[config.mk]
export PLATFORM = ihp-sg13g2
export DESIGN_NAME = audio_sample_buffer_flat
export DESIGN_NICKNAME = d
export VERILOG_FILES = /design/src/rtl/audio_sample_buffer_pkg.sv /design/src/rtl/audio_sample_buffer_if.sv /design/src/rtl/audio_sample_buffer_sample_fifo.sv /design/src/rtl/audio_sample_buffer.sv /design/src/flat_wrapper.sv
export SDC_FILE = /design/constraint.sdc
export NUM_CORES = 1
export LEC_CHECK = 0
export ABC_CLOCK_PERIOD_IN_PS = 1500
export BUFFER_PORTS_ARGS = -buffer_cell sg13g2_buf_2
export CAP_MARGIN = 20
export CELL_PAD_IN_SITES_DETAIL_PLACEMENT = 0
export CELL_PAD_IN_SITES_GLOBAL_PLACEMENT = 1
export CORE_UTILIZATION = 30
export DETAILED_ROUTE_END_ITERATION = 8
export PLACE_DENSITY = 0.49
export SLEW_MARGIN = 20
export SYNTH_ARGS = -nofsm -noshare
export SYNTH_HDL_FRONTEND = slang
export SYNTH_SLANG_ARGS = --single-unit
export TNS_END_PERCENT = 10
[constraint.sdc]
create_clock -name i_clk -period 1.5 [get_ports i_clk]
set_input_delay 0.15 -clock i_clk [delete_from_list [all_inputs] [get_ports i_clk]]
set_output_delay 0.15 -clock i_clk [all_outputs]
set_load 0.005 [all_outputs]
[src/rtl/audio_sample_buffer_pkg.sv]
// Shared types for the audio sample buffer: sample width and byte-pairing states.
package audio_sample_buffer_pkg;

   localparam int AUDIO_W = 16;

   typedef logic [AUDIO_W-1:0] sample_t;

   typedef enum logic {
      LO = 1'b0,
      HI = 1'b1
   } pair_state_t;

endpackage

[src/rtl/audio_sample_buffer_if.sv]
// Byte-stream, read-enable and status signals between the storage reader/serializer and the buffer.
interface audio_sample_buffer_if #(
   parameter int DEPTH = 32
);
   import audio_sample_buffer_pkg::*;

   logic [7:0]             i_byte;
   logic                   i_byte_valid;
   logic                   o_byte_ready;
   logic                   i_renb;
   logic                   i_flush;
   sample_t                o_audio_data;
   logic [$clog2(DEPTH):0] o_level;
   logic                   o_refill;
   logic [15:0]            o_underrun_cnt;

   modport master (
      output i_byte, i_byte_valid, i_renb, i_flush,
      input  o_byte_ready, o_audio_data, o_level, o_refill, o_underrun_cnt
   );

   modport slave (
      input  i_byte, i_byte_valid, i_renb, i_flush,
      output o_byte_ready, o_audio_data, o_level, o_refill, o_underrun_cnt
   );

endinterface

[src/rtl/audio_sample_buffer_sample_fifo.sv]
// Single-clock sample FIFO with registered read data and an explicit level counter.
module sample_fifo
   import audio_sample_buffer_pkg::*;
#(
   parameter int DEPTH = 32
) (
   input  logic                   i_clk,
   input  logic                   i_rst_n,
   input  logic                   i_clr,
   input  logic                   i_wr,
   input  sample_t                i_wdata,
   input  logic                   i_rd,
   output sample_t                o_rdata,
   output logic [$clog2(DEPTH):0] o_level,
   output logic                   o_full,
   output logic                   o_empty
);
   localparam int AW = $clog2(DEPTH);
   localparam int LW = AW + 1;

   sample_t       mem [DEPTH];
   logic [AW-1:0] wr_ptr;
   logic [AW-1:0] rd_ptr;
   logic          do_wr;
   logic          do_rd;

   assign o_full  = (o_level == LW'(DEPTH));
   assign o_empty = (o_level == '0);
   assign do_wr   = i_wr && !o_full;
   assign do_rd   = i_rd && !o_empty;

   always_ff @(posedge i_clk or negedge i_rst_n) begin
      if (!i_rst_n) begin
         wr_ptr  <= '0;
         rd_ptr  <= '0;
         o_level <= '0;
         o_rdata <= '0;
      end else if (i_clr) begin
         wr_ptr  <= '0;
         rd_ptr  <= '0;
         o_level <= '0;
      end else begin
         if (do_wr) wr_ptr <= wr_ptr + 1'b1;
         if (do_rd) begin
            rd_ptr  <= rd_ptr + 1'b1;
            o_rdata <= mem[rd_ptr];
         end
         if (do_wr && !do_rd)      o_level <= o_level + 1'b1;
         else if (do_rd && !do_wr) o_level <= o_level - 1'b1;
      end
   end

   always_ff @(posedge i_clk) begin
      if (do_wr && !i_clr) mem[wr_ptr] <= i_wdata;
   end

endmodule

[src/rtl/audio_sample_buffer.sv]
// Pairs little-endian PCM bytes into 16-bit samples and serves one per read-enable edge.
//  state | meaning
//  LO    | waiting for the low byte of the next sample
//  HI    | low byte latched, next accepted byte completes the sample
module audio_sample_buffer
   import audio_sample_buffer_pkg::*;
#(
   parameter int DEPTH = 32
) (
   input  logic                 i_clk,
   input  logic                 i_rst_n,
   audio_sample_buffer_if.slave bus
);
   localparam int             LW   = $clog2(DEPTH) + 1;
   localparam logic [LW-1:0]  HALF = LW'(DEPTH / 2);

   pair_state_t   state;
   logic [7:0]    lo_byte;
   logic          wr_q;
   sample_t       wdata_q;
   logic          renb_q;
   logic          rd_req;
   logic          pop_q;
   logic          und_q;
   logic          accept;
   sample_t       fifo_rdata;
   sample_t       audio_q;
   logic [15:0]   ucnt_q;
   logic [LW-1:0] level;
   logic          full;
   logic          empty;

   assign rd_req = bus.i_renb ^ renb_q;
   assign accept = bus.i_byte_valid && !full;

   assign bus.o_byte_ready   = !full;
   assign bus.o_level        = level;
   assign bus.o_refill       = (level <= HALF);
   assign bus.o_audio_data   = audio_q;
   assign bus.o_underrun_cnt = ucnt_q;

   sample_fifo #(.DEPTH(DEPTH)) u_fifo (
      .i_clk   (i_clk),
      .i_rst_n (i_rst_n),
      .i_clr   (bus.i_flush),
      .i_wr    (wr_q),
      .i_wdata (wdata_q),
      .i_rd    (rd_req),
      .o_rdata (fifo_rdata),
      .o_level (level),
      .o_full  (full),
      .o_empty (empty)
   );

   always_ff @(posedge i_clk or negedge i_rst_n) begin
      if (!i_rst_n) begin
         state   <= LO;
         lo_byte <= '0;
         wr_q    <= 1'b0;
         wdata_q <= '0;
      end else begin
         wr_q <= 1'b0;
         if (bus.i_flush) begin
            state <= LO;
         end else if (accept) begin
            if (state == LO) begin
               lo_byte <= bus.i_byte;
               state   <= HI;
            end else begin
               wdata_q <= {bus.i_byte, lo_byte};
               wr_q    <= 1'b1;
               state   <= LO;
            end
         end
      end
   end

   // Popped data arrives from the FIFO one cycle after the request; the output follows it.
   always_ff @(posedge i_clk or negedge i_rst_n) begin
      if (!i_rst_n) begin
         renb_q  <= 1'b0;
         pop_q   <= 1'b0;
         und_q   <= 1'b0;
         audio_q <= '0;
         ucnt_q  <= '0;
      end else begin
         renb_q <= bus.i_renb;
         if (bus.i_flush) begin
            pop_q   <= 1'b0;
            und_q   <= 1'b0;
            audio_q <= '0;
         end else begin
            pop_q <= rd_req && !empty;
            und_q <= rd_req && empty;
            if (pop_q)      audio_q <= fifo_rdata;
            else if (und_q) audio_q <= '0;
            if (rd_req && empty && (ucnt_q != 16'hFFFF)) ucnt_q <= ucnt_q + 16'd1;
         end
      end
   end

endmodule
[src/flat_wrapper.sv]
// flat-port wrapper written by rule: the top's interface ports become plain ports
module audio_sample_buffer_flat import audio_sample_buffer_pkg::*;
#(
   parameter int DEPTH = 32
)
  (i_clk, i_rst_n, bus_i_byte, bus_i_byte_valid, bus_i_renb, bus_i_flush, bus_o_byte_ready, bus_o_audio_data, bus_o_level, bus_o_refill, bus_o_underrun_cnt);
  audio_sample_buffer_if #(.DEPTH(DEPTH)) bus_i ();
  input  logic i_clk;
  input  logic i_rst_n;
  input wire logic [$bits(bus_i.i_byte)-1:0] bus_i_byte;
  input wire logic [$bits(bus_i.i_byte_valid)-1:0] bus_i_byte_valid;
  input wire logic [$bits(bus_i.i_renb)-1:0] bus_i_renb;
  input wire logic [$bits(bus_i.i_flush)-1:0] bus_i_flush;
  output wire logic [$bits(bus_i.o_byte_ready)-1:0] bus_o_byte_ready;
  output wire logic [$bits(bus_i.o_audio_data)-1:0] bus_o_audio_data;
  output wire logic [$bits(bus_i.o_level)-1:0] bus_o_level;
  output wire logic [$bits(bus_i.o_refill)-1:0] bus_o_refill;
  output wire logic [$bits(bus_i.o_underrun_cnt)-1:0] bus_o_underrun_cnt;
  assign bus_i.i_byte = bus_i_byte;
  assign bus_i.i_byte_valid = bus_i_byte_valid;
  assign bus_i.i_renb = bus_i_renb;
  assign bus_i.i_flush = bus_i_flush;
  assign bus_o_byte_ready = bus_i.o_byte_ready;
  assign bus_o_audio_data = bus_i.o_audio_data;
  assign bus_o_level = bus_i.o_level;
  assign bus_o_refill = bus_i.o_refill;
  assign bus_o_underrun_cnt = bus_i.o_underrun_cnt;
  audio_sample_buffer #(.DEPTH(DEPTH)) u_core (.i_clk(i_clk), .i_rst_n(i_rst_n), .bus(bus_i));
endmodule
==> impl_metrics.py, run 1 <==
metrics = {
    "flow_run": {
        "maxCapViolCount": 0,
    },
    "timing": {
        "drv_fanout": 1,
        "tightest_slew_ps": 374.5,
        "min_period_over_period_pct": 98.60,
        "hold_violations": 0,
        "rsz0062_at_grt": "true",
        "setup_viol": 0,
        "relSlewSlack_pct": 85.06,
        "post-route-min-period_ps": 1479,
        "clock_skew_ps": 8.525,
        "slew_violations": 0,
        "setup_ws_ps": 20.94,
        "fmax_ghz": 0.6761,
    },
    "layout": {
        "finalNonFillerCells": 2745,
        "final_area_mm2": 0.06263,
        "nets": 2755,
        "nFillCells": 10300,
        "syn_to_final_growth_pct": 21.19,
        "diodes": 0,
        "final_layout_size_suffix_gt1_share_pct": 15.48,
    },
    "outcome": {
        "violations": "fanout limit",
        "outcome": "finished with violations",
    },
    "synthesis": {
        "seq_area_frac_synth_pct": 57.35,
        "synthCells": 1910,
        "ys_warn_count": 1,
        "avgSynthCellArea_um2": 27.06,
        "netlist_area_mm2": 0.05168,
        "synth_cell_types": 39,
        "ys_ff_latch": 605,
    },
    "die": {
        "tap-cell-count": 0,
        "initial_core_util_pct": 30.25,
        "rows": 109,
        "core_mm2": 0.1709,
        "dieArea_mm2": 0.2026,
        "die_y_um": 450.1,
        "pin_count": 53,
        "die_w_um": 450.1,
    },
    "route": {
        "metal3_length_um": 56000,
        "dr_wl_metal4_um": 904,
        "ant_nets": 0,
        "wirelength_um": 114300,
        "drtPass1Iterations": 4,
        "drtIter0Drc": 607,
        "vias": 16370,
        "drc": 0,
        "wl_metal2_um": 57410,
        "routedWlPerCell_um": 41.65,
        "maxUsedRoutingLayer": "Metal4",
        "viasPerCell": 5.965,
    },
    "clocking": {
        "cts-root-buf": "buf_16",
        "clk_latency_ps": 350,
        "clk_path_buf_depth": 3,
        "numCtsBuffers": 93,
        "path_clk_slew_ps": 20,
        "clock_sinks": 605,
        "tritoncts": "built",
        "cts_max_level": 4,
    },
    "placement": {
        "dpl.hpwl_um": 85610,
        "port_buffers": 52,
        "dp_worst_setup_slack_ps": -185.6,
        "place_congestion": 0.4445,
        "placed_cell_area_mm2": 0.05745,
        "dp.cells": 2626,
    },
    "power_and_ir_drop": {
        "pwr-share-comb_pct": 13.0,
        "powerDensity_mw_per_mm2": 700.6,
        "seq_power_share_pct": 53.9,
        "power.static_leakage_uw": 7.212,
        "ir_worst_vdd_uv": 19670,
        "clkPwrFrac_pct": 33.1,
        "switching_power_uw": 8593,
        "p_int_uw": 35280,
        "switching_share_pct": 19.58,
    },
    "critical_path": {
        "start_kind": "flop",
        "cp_data_required_time_ps": 1720,
        "slowest_delay_ps": 310,
        "crit_path_cell_trace": "nor4_2, nand3_1, nand2_2, buf_1, nor3_2, nand2_1, buf_8, mux2_1",
        "cp_slowest_cell": "nand2_1",
        "path_max_fanout": 7,
        "critical_path_class": "reg -> reg",
        "worst_ep_arrival_time_ps": 1700,
        "ff2ff_setup_slack_ps": 20,
        "crit_family": "simple AND/OR/NAND/NOR gates",
        "worstPathBufferInverterCount": 2,
        "end_kind": "flop",
    },
    "global_route": {
        "grt_pass1_wl_um": 162300,
        "track_usage_pct": 7.317,
        "grt_start_max_net_pins": 17,
        "grt_pass1_vias": 18440,
        "antenna_found_initial": 0,
        "grt-ovfl-total": 0,
    },
    "worst_hold_path": {
        "min_path_type": "in -> reg",
    },
}
[layout by cell type (no fill, tap or decap), types with 4 or more instances in the layout]
cell type / netlist / routed
nand2b_1: 14 / 14
o21ai_1: 39 / 39
mux2_1: 554 / 554
nor2_1: 41 / 39
dlygate4sd3_1: 0 / 11
nor4_2: 3 / 8
xor2_1: 9 / 9
nand2_1: 50 / 43
buf_16: 18 / 113
or2_1: 18 / 18
nor2_2: 14 / 16
and3_1: 4 / 4
mux4_1: 129 / 129
buf_8: 50 / 90
xnor2_1: 19 / 19
dfrbpq_2: 0 / 4
dfrbpq_1: 605 / 601
nand2_2: 3 / 10
inv_1: 31 / 29
buf_4: 18 / 51
buf_1: 98 / 161
nand4_1: 6 / 6
a21oi_2: 2 / 4
tiehi: 1 / 512
buf_2: 33 / 115
nor2b_1: 16 / 14
a21oi_1: 30 / 28
and2_1: 14 / 14
nor3_1: 12 / 10
nor3_2: 5 / 7
nand3_1: 20 / 20
a22oi_1: 34 / 34
[what timing repair did]
action	4_1_cts	5_1_grt
resized for setup	24	48
pin swaps	3	18
setup buffers	0	10
hold buffers	11	0
endpoints found under the setup margin	62	287
endpoints found under the hold margin	21	0
[Yosys cell counts (all sizes together)]
| cell | number | area share (%) |
|---|---|---|
| a21o | 2 | 0.049 |
| a21oi | 32 | 0.58 |
| a221oi | 3 | 0.084 |
| a22oi | 34 | 0.71 |
| and2 | 14 | 0.25 |
| and3 | 4 | 0.098 |
| and4 | 1 | 0.028 |
| buf | 217 | 6.3 |
| dfrbpq | 605 | 57 |
| inv | 33 | 0.36 |
| mux2 | 554 | 19 |
| mux4 | 129 | 9.5 |
| nand2 | 53 | 0.77 |
| nand2b | 14 | 0.25 |
| nand3 | 20 | 0.35 |
| nand3b | 1 | 0.025 |
| nand4 | 6 | 0.13 |
| nor2 | 55 | 0.87 |
| nor2b | 16 | 0.28 |
| nor3 | 17 | 0.37 |
| nor4 | 11 | 0.29 |
| o21ai | 39 | 0.68 |
| or2 | 19 | 0.34 |
| or4 | 2 | 0.056 |
| tiehi | 1 | 0.014 |
| xnor2 | 19 | 0.53 |
| xor2 | 9 | 0.25 |
[through the flow]
stage	power, uW	hold WS [ps]	utilization, %	TNS (ps)
floorplan	27090	182.2	-	0
global placement	29470	265.3	33.62	-1259
finish	43880	124.3	36.66	0
global route	45370	56.52	36.66	-7130
detailed placement	29520	268.8	33.62	-1337
CTS	44100	23.69	36.41	-222.0
[sequential cells by signal, summed over array words and instances, names as in the netlist, 5 cells and up]
signal                     count
u_core.u_fifo.o_rdata         16
u_core.wdata_q                16
u_core.u_fifo.mem            512
u_core.u_fifo.wr_ptr           5
u_core.bus.o_underrun_cnt     16
u_core.u_fifo.rd_ptr           5
u_core.lo_byte                 8
u_core.u_fifo.o_level          6
u_core.bus.o_audio_data       16
[cell families (layout without fill, tap and decap cells)]
kind of cell           after synthesis  in the layout  synth area share (%)
AO/OA/AOI/OAI                      110            110                 2.114
XOR/XNOR                            28             28                0.7864
buffers and inverters              250            574                 6.684
flip-flops                         605            605                 57.35
multiplexers                       683            683                 28.96
other                                1            512               0.01404
AND/OR/NAND/NOR                    233            233                 4.093
[per-layer routing]
layer / GRT usage (%) / vias to the layer above
Metal1: - / 8643
Metal2: 16.37 / 7659
Metal3: 13.10 / 72
Metal4: 0.02047 / 0
Metal5: 0 / -
[power groups by stage]
stage	sequential, uW	clock [uW]	combinational (uW)
3_3_place_gp	23900	0	5580
3_5_place_dp	23900	0	5620
4_1_cts	23700	14700	5700
6_report	23700	14500	5710
5_1_grt	23800	15300	6260
2_1_floorplan	23400	0	3700
[worst register-to-register path, stage by stage (launching register included)]
cell	delay, ps
dfrbpq_1	190
nor4_2	50
nand3_1	80
nand2_2	110
buf_1	100
nor3_2	190
nand2_1	310
buf_8	180
mux2_1	150
[final timing paths]
path | end | cells after the start | start
worst max-delay path | u_core.u_fifo.mem[10][12] | 8 | u_core.u_fifo.o_level[3]
worst min-delay path | u_core.state | 3 | bus_i_flush
worst max register to register | u_core.u_fifo.mem[10][12] | 8 | u_core.u_fifo.o_level[3]
worst min register to register | u_core.bus.o_underrun_cnt[11] | 1 | u_core.bus.o_underrun_cnt[11]
max in group asynchronous | u_core.bus.o_underrun_cnt[3] | 5 | i_rst_n
min in group asynchronous | u_core.bus.o_audio_data[9] | 2 | i_rst_n
[final cells by class]
class,count,area (um2),area share [%]
sequential,605,29650,47.33
inverter,33,190.5,0.3042
multi-input combinational,1054,18700,29.86
timing repair buffer,443,5957,9.510
clock buffer,98,4424,7.062
tie,512,3716,5.933
Note: power is estimated with default switching activity, not from simulation.
==> inputs of run 2 (changes only) <==
==> constraint.sdc (replaced) <==
create_clock -name i_clk -period 1.5 [get_ports i_clk]
set_input_delay 0.225 -clock i_clk [delete_from_list [all_inputs] [get_ports i_clk]]
set_output_delay 0.225 -clock i_clk [all_outputs]
set_load 0.005 [all_outputs]
==> run 2 against run 1 <==
Setup slack improved by 2.3 ps. Final cell count rose by 0.47%. Register-to-register slack barely moved. Core utilization fell by 0.083 points. Critical path type unchanged. Sequential share of layout area rose by 0.12 points. The flow still finishes with violations (fanout limit). Flip-flop and latch count did not move. Maximum frequency rose by 0.15%.
==> impl_metrics.py, run 2 (synthesis results as in run 1) <==
metrics = {
    "global_route": {
        "grt_pass1_wl_um": 163000,
        "grt_pass1_vias": 18480,
        "antenna_found_initial": 0,
        "grt-ovfl-total": 0,
        "track_usage_pct": 7.354,
        "grt_start_max_net_pins": 17,
    },
    "placement": {
        "dpl.hpwl_um": 86840,
        "place_congestion": 0.4435,
        "port_buffers": 52,
        "dp_worst_setup_slack_ps": -253.8,
    },
    "critical_path": {
        "startpoint": "u_core.u_fifo.rd_ptr[2]",
        "crit_end": "u_core.u_fifo.o_rdata[15]",
        "start_kind": "flop",
        "ff2ff_setup_slack_ps": 20,
        "end_kind": "flop",
        "reg2reg_to": "u_core.u_fifo.o_rdata[15]",
        "worst_ep_arrival_time_ps": 1700,
        "rr_startpoint": "u_core.u_fifo.rd_ptr[2]",
        "path_max_fanout": 8,
        "cp_data_required_time_ps": 1730,
        "critical_path_class": "reg -> reg",
        "worstRegToRegCells": 10,
    },
    "timing": {
        "setup_ws_ps": 23.21,
        "hold_violations": 0,
        "slew_violations": 0,
        "setup_viol": 0,
        "rsz0062_at_grt": "true",
        "clock_skew_ps": 7.585,
        "fmax_ghz": 0.6771,
        "drv_fanout": 1,
        "post-route-min-period_ps": 1477,
        "tightest_slew_ps": 350.4,
        "relSlewSlack_pct": 86.02,
        "min_period_over_period_pct": 98.45,
    },
    "clocking": {
        "tritoncts": "built",
        "clk_latency_ps": 350,
        "cts-root-buf": "buf_16",
        "clk_path_buf_depth": 3,
        "path_clk_slew_ps": 20,
        "cts_max_level": 4,
        "numCtsBuffers": 93,
        "clock_sinks": 605,
    },
    "layout": {
        "fin_util_pct": 36.57,
        "nFillCells": 10340,
        "diodes": 0,
        "regMostFlops": "u_core.u_fifo.mem",
        "layout_commonest_cell": "dfrbpq_1",
        "largest_reg_flops": 512,
        "syn_to_final_growth_pct": 20.92,
        "final_layout_size_suffix_gt1_share_pct": 15.84,
        "nets": 2768,
        "final_cell_mix": "dfrbpq_1 (597), mux2_1 (554), tiehi (512), buf_1 (171), mux4_1 (129)",
    },
    "power_and_ir_drop": {
        "power.static_leakage_uw": 7.211,
        "powerDensity_mw_per_mm2": 702.9,
        "total_power_uw": 43930,
        "ir_worst_vdd_uv": 12450,
    },
    "route": {
        "viasPerCell": 5.990,
        "ant_nets": 0,
        "drtPass1Iterations": 5,
        "drc": 0,
        "wirelength_um": 115000,
        "drtIter0Drc": 607,
        "vias": 16520,
        "routedWlPerCell_um": 41.68,
    },
    "die": {
        "die_w_um": 450.1,
        "rows": 109,
        "pin_count": 53,
        "dieArea_mm2": 0.2026,
        "tap-cell-count": 0,
        "core_mm2": 0.1709,
        "initial_core_util_pct": 30.25,
        "die_y_um": 450.1,
    },
    "outcome": {
        "outcome": "finished with violations",
        "violations": "fanout limit",
    },
    "flow_run": {
        "maxCapViolCount": 0,
    },
    "worst_hold_path": {
        "min_path_type": "in -> reg",
    },
}
## run 2: cell count changes in the layout (fill, tap and decap cells not counted), sizes merged
cell,before,now
buf,530,553
dlygate4sd3,11,1
## run 2: layout make-up
cell class / instances / area [um2] / share of cell area (%)
multi-input combinational: 1054 / 18670 / 29.88
timing repair buffer: 456 / 5837 / 9.340
tie: 512 / 3716 / 5.946
sequential: 605 / 29650 / 47.45
clock buffer: 98 / 4424 / 7.078
inverter: 33 / 192.3 / 0.3078
## run 2: worst min-delay path by stage
stage                                            start                            to  depth (start not counted)
after global routing                     bus_i_byte[2]            u_core.wdata_q[10]                          2
after detailed placement  u_core.bus.o_underrun_cnt[3]  u_core.bus.o_underrun_cnt[3]                          1
final                                    bus_i_byte[1]             u_core.lo_byte[1]                          2
after CTS                                bus_i_byte[2]            u_core.wdata_q[10]                          2
after floorplan                             bus_i_renb                 u_core.renb_q                          0
after global placement    u_core.bus.o_underrun_cnt[8]  u_core.bus.o_underrun_cnt[8]                          1
## run 2: routing by layer
metal / routed length, um / GRT usage, % / up-vias
Metal5: 0 / 0 / -
Metal4: 927 / 0 / 0
Metal3: 56740 / 13.30 / 97
Metal2: 57290 / 16.31 / 7751
Metal1: - / - / 8672
## run 2: stage by stage
stage	cells	area, um2	hold slack [ps]	setup TNS, ps
floorplan	2421	55390	257.2	0
global placement	2641	57400	281.1	-2406
detailed placement	2641	57400	283.2	-2599
CTS	2740	61960	1.131	-66.13
global route	2758	62490	6.850	-558.5
finish	2758	62490	88.24	0
## run 2: power breakdown
part,total (uW),switching (uW),internal (uW)
sequential,23700,679,23000
clock,14500,5030,9440
combinational,5740,2860,2880
total,43900,8570,35300
## run 2: timing repair
item / CTS / global route
resized for setup: 22 / 62
hold endpoints to repair: 1 / 0
setup endpoints to repair: 71 / 237
setup buffers: 1 / 18
pin swaps: 5 / 10
hold buffers: 1 / 0
## run 2: critical path, stage by stage, from the launching register on
cell	delay, ps
dfrbpq_2	220
buf_8	100
buf_16	80
buf_16	70
mux4_1	250
or2_1	100
o21ai_1	60
buf_2	100
nor4_2	140
buf_4	150
mux2_1	90
==> inputs of run 3 (changes only) <==
--- a/config.mk
+++ b/config.mk
@@ -10,9 +10,10 @@
 export CAP_MARGIN = 20
 export CELL_PAD_IN_SITES_DETAIL_PLACEMENT = 0
 export CELL_PAD_IN_SITES_GLOBAL_PLACEMENT = 1
-export CORE_UTILIZATION = 30
+export CORE_UTILIZATION = 54
 export DETAILED_ROUTE_END_ITERATION = 8
-export PLACE_DENSITY = 0.49
+export PLACE_DENSITY = 0.81
+export SKIP_CTS_REPAIR_TIMING = 1
 export SLEW_MARGIN = 20
 export SYNTH_ARGS = -nofsm -noshare
 export SYNTH_HDL_FRONTEND = slang
==> run 3 against run 2 <==
The flow still finishes with violations (fanout limit). Setup slack gained 2.9 ps. Flip-flop and latch count unchanged. Maximum frequency is 0.19% higher. Final cell count fell by 0.76%. Critical endpoint is now u_core.u_fifo.mem[14][0]. Largest cell class unchanged. Highest routed layer unchanged.
==> impl_metrics.py, run 3 (synthesis results as in run 1) <==
metrics = {
    "layout": {
        "final_cell_mix": "dfrbpq_1 (598), mux2_1 (554), tiehi (512), buf_1 (190), mux4_1 (129)",
        "regMostFlops": "u_core.u_fifo.mem",
        "nFillCells": 4021,
        "diodes": 0,
        "nets": 2747,
        "multi_input_area_mm2": 0.01868,
        "largest_reg_flops": 512,
        "regArea_mm2": 0.02965,
        "syn_to_final_growth_pct": 20.80,
        "layout_commonest_cell": "dfrbpq_1",
        "final_layout_size_suffix_gt1_share_pct": 14.58,
    },
    "critical_path": {
        "crit_path_cell_trace": "nor4_2, nand3_1, buf_8, nand2_2, buf_2, nor3_2, buf_1, nand2_2, buf_1, mux2_1",
        "path_max_fanout": 6,
        "slowest_delay_ps": 200,
        "critical_path_class": "reg -> reg",
        "end_kind": "flop",
        "cp_slowest_cell": "mux2_1",
        "worst_ep_arrival_time_ps": 1690,
        "ff2ff_setup_slack_ps": 30,
        "start_kind": "flop",
        "cp_data_required_time_ps": 1720,
    },
    "placement": {
        "dpl.hpwl_um": 71420,
        "place_congestion": 0.4441,
        "dp_worst_setup_slack_ps": -78.34,
        "port_buffers": 52,
    },
    "clocking": {
        "clock_sinks": 605,
        "cts-root-buf": "buf_16",
        "path_clk_slew_ps": 20,
        "numCtsBuffers": 93,
        "tritoncts": "built",
        "clk_path_buf_depth": 3,
        "clk_latency_ps": 350,
        "cts_max_level": 4,
    },
    "timing": {
        "hold_violations": 0,
        "relSlewSlack_pct": 83.41,
        "rsz0062_at_grt": "true",
        "worst_hold_slack_ps": 93.51,
        "fmax_ghz": 0.6785,
        "post-route-min-period_ps": 1474,
        "setup_ws_ps": 26.07,
        "slew_violations": 0,
        "drv_fanout": 1,
        "setup_viol": 0,
        "tightest_slew_ps": 416.0,
        "min_period_over_period_pct": 98.26,
        "clock_skew_ps": 21.53,
    },
    "worst_hold_path": {
        "min_path_type": "in -> reg",
    },
    "die": {
        "die_w_um": 344.4,
        "dieArea_mm2": 0.1186,
        "rows": 81,
        "core_mm2": 0.09450,
        "initial_core_util_pct": 54.69,
        "pin_count": 53,
        "tap-cell-count": 0,
        "die_y_um": 344.4,
    },
    "global_route": {
        "track_usage_pct": 10.34,
        "antenna_found_initial": 0,
        "grt-ovfl-total": 0,
        "grt_pass1_wl_um": 140500,
        "grt_pass1_vias": 18040,
        "grt_start_max_net_pins": 17,
    },
    "route": {
        "dr_wl_metal4_um": 745,
        "wirelength_um": 93360,
        "vias": 16390,
        "wl_metal2_um": 49060,
        "drtPass1Iterations": 4,
        "viasPerCell": 5.987,
        "drc": 0,
        "ant_nets": 0,
        "routedWlPerCell_um": 34.11,
        "metal3_length_um": 43560,
        "drtIter0Drc": 681,
    },
    "power_and_ir_drop": {
        "ir_worst_vdd_uv": 15690,
        "switching_power_uw": 8204,
        "pwr-share-comb_pct": 12.9,
        "p_int_uw": 35160,
        "power.static_leakage_uw": 2.512,
        "switching_share_pct": 18.92,
        "clkPwrFrac_pct": 32.7,
        "powerDensity_mw_per_mm2": 694.6,
        "seq_power_share_pct": 54.4,
    },
    "outcome": {
        "violations": "fanout limit",
        "outcome": "finished with violations",
    },
    "flow_run": {
        "maxCapViolCount": 0,
    },
}
==> run 3: cell count changes in the layout (fill, tap and decap cells not counted), sizes merged <==
cell,delta
buf,-21
==> run 3: cell type report <==
cell class	count	area share [%]
timing repair buffer	435	9.239
inverter	33	0.3022
tie	512	5.952
multi-input combinational	1054	29.93
sequential	605	47.49
clock buffer	98	7.085
==> run 3: power by group through the flow <==
stage / sequential, uW / combinational (uW) / clock [uW]
floorplan: 23400 / 3700 / 0
global placement: 23700 / 5450 / 0
detailed placement: 23800 / 5530 / 0
CTS: 23600 / 5560 / 14300
global route: 23700 / 6120 / 14900
finish: 23600 / 5600 / 14200
==> run 3: layer usage <==
layer / part of all wire, % / track usage [%] / vias to the layer above
Metal3: 47 / 17.81 / 133
Metal2: 53 / 24.04 / 7620
Metal5: 0 / 0 / -
Metal1: - / - / 8633
Metal4: 0.80 / 0.003558 / 0
==> run 3: metrics by stage <==
| stage | cell area, um2 | util, % | total power (uW) | std cells | setup TNS (ps) |
|---|---|---|---|---|---|
| 6_report | 62430 | 66.07 | 43370 | 2737 | 0 |
| 3_5_place_dp | 56880 | 60.19 | 29290 | 2617 | -157.7 |
| 4_1_cts | 61310 | 64.88 | 43440 | 2715 | -417.5 |
| 2_1_floorplan | 55390 | - | 27090 | 2421 | 0 |
| 5_1_grt | 62430 | 66.07 | 44650 | 2737 | -5633 |
| 3_3_place_gp | 56880 | 60.19 | 29180 | 2617 | -123.3 |
==> run 3: worst paths after layout <==
path,to,start,cells past startpoint
min reg2reg,u_core.bus.o_underrun_cnt[3],u_core.bus.o_underrun_cnt[3],1
max,u_core.u_fifo.mem[14][0],u_core.u_fifo.o_level[2],10
min,u_core.lo_byte[5],bus_i_byte[5],2
max reg2reg,u_core.u_fifo.mem[14][0],u_core.u_fifo.o_level[2],10
min in group asynchronous,u_core.bus.o_audio_data[7],i_rst_n,2
max in group asynchronous,u_core.wdata_q[11],i_rst_n,3
==> run 3: critical path: cells and delay by family, from the launching register on <==
family	cells	cell delay [ps]
flops	1	180
buf+inv	4	470
simple gates	5	510
mux	1	200
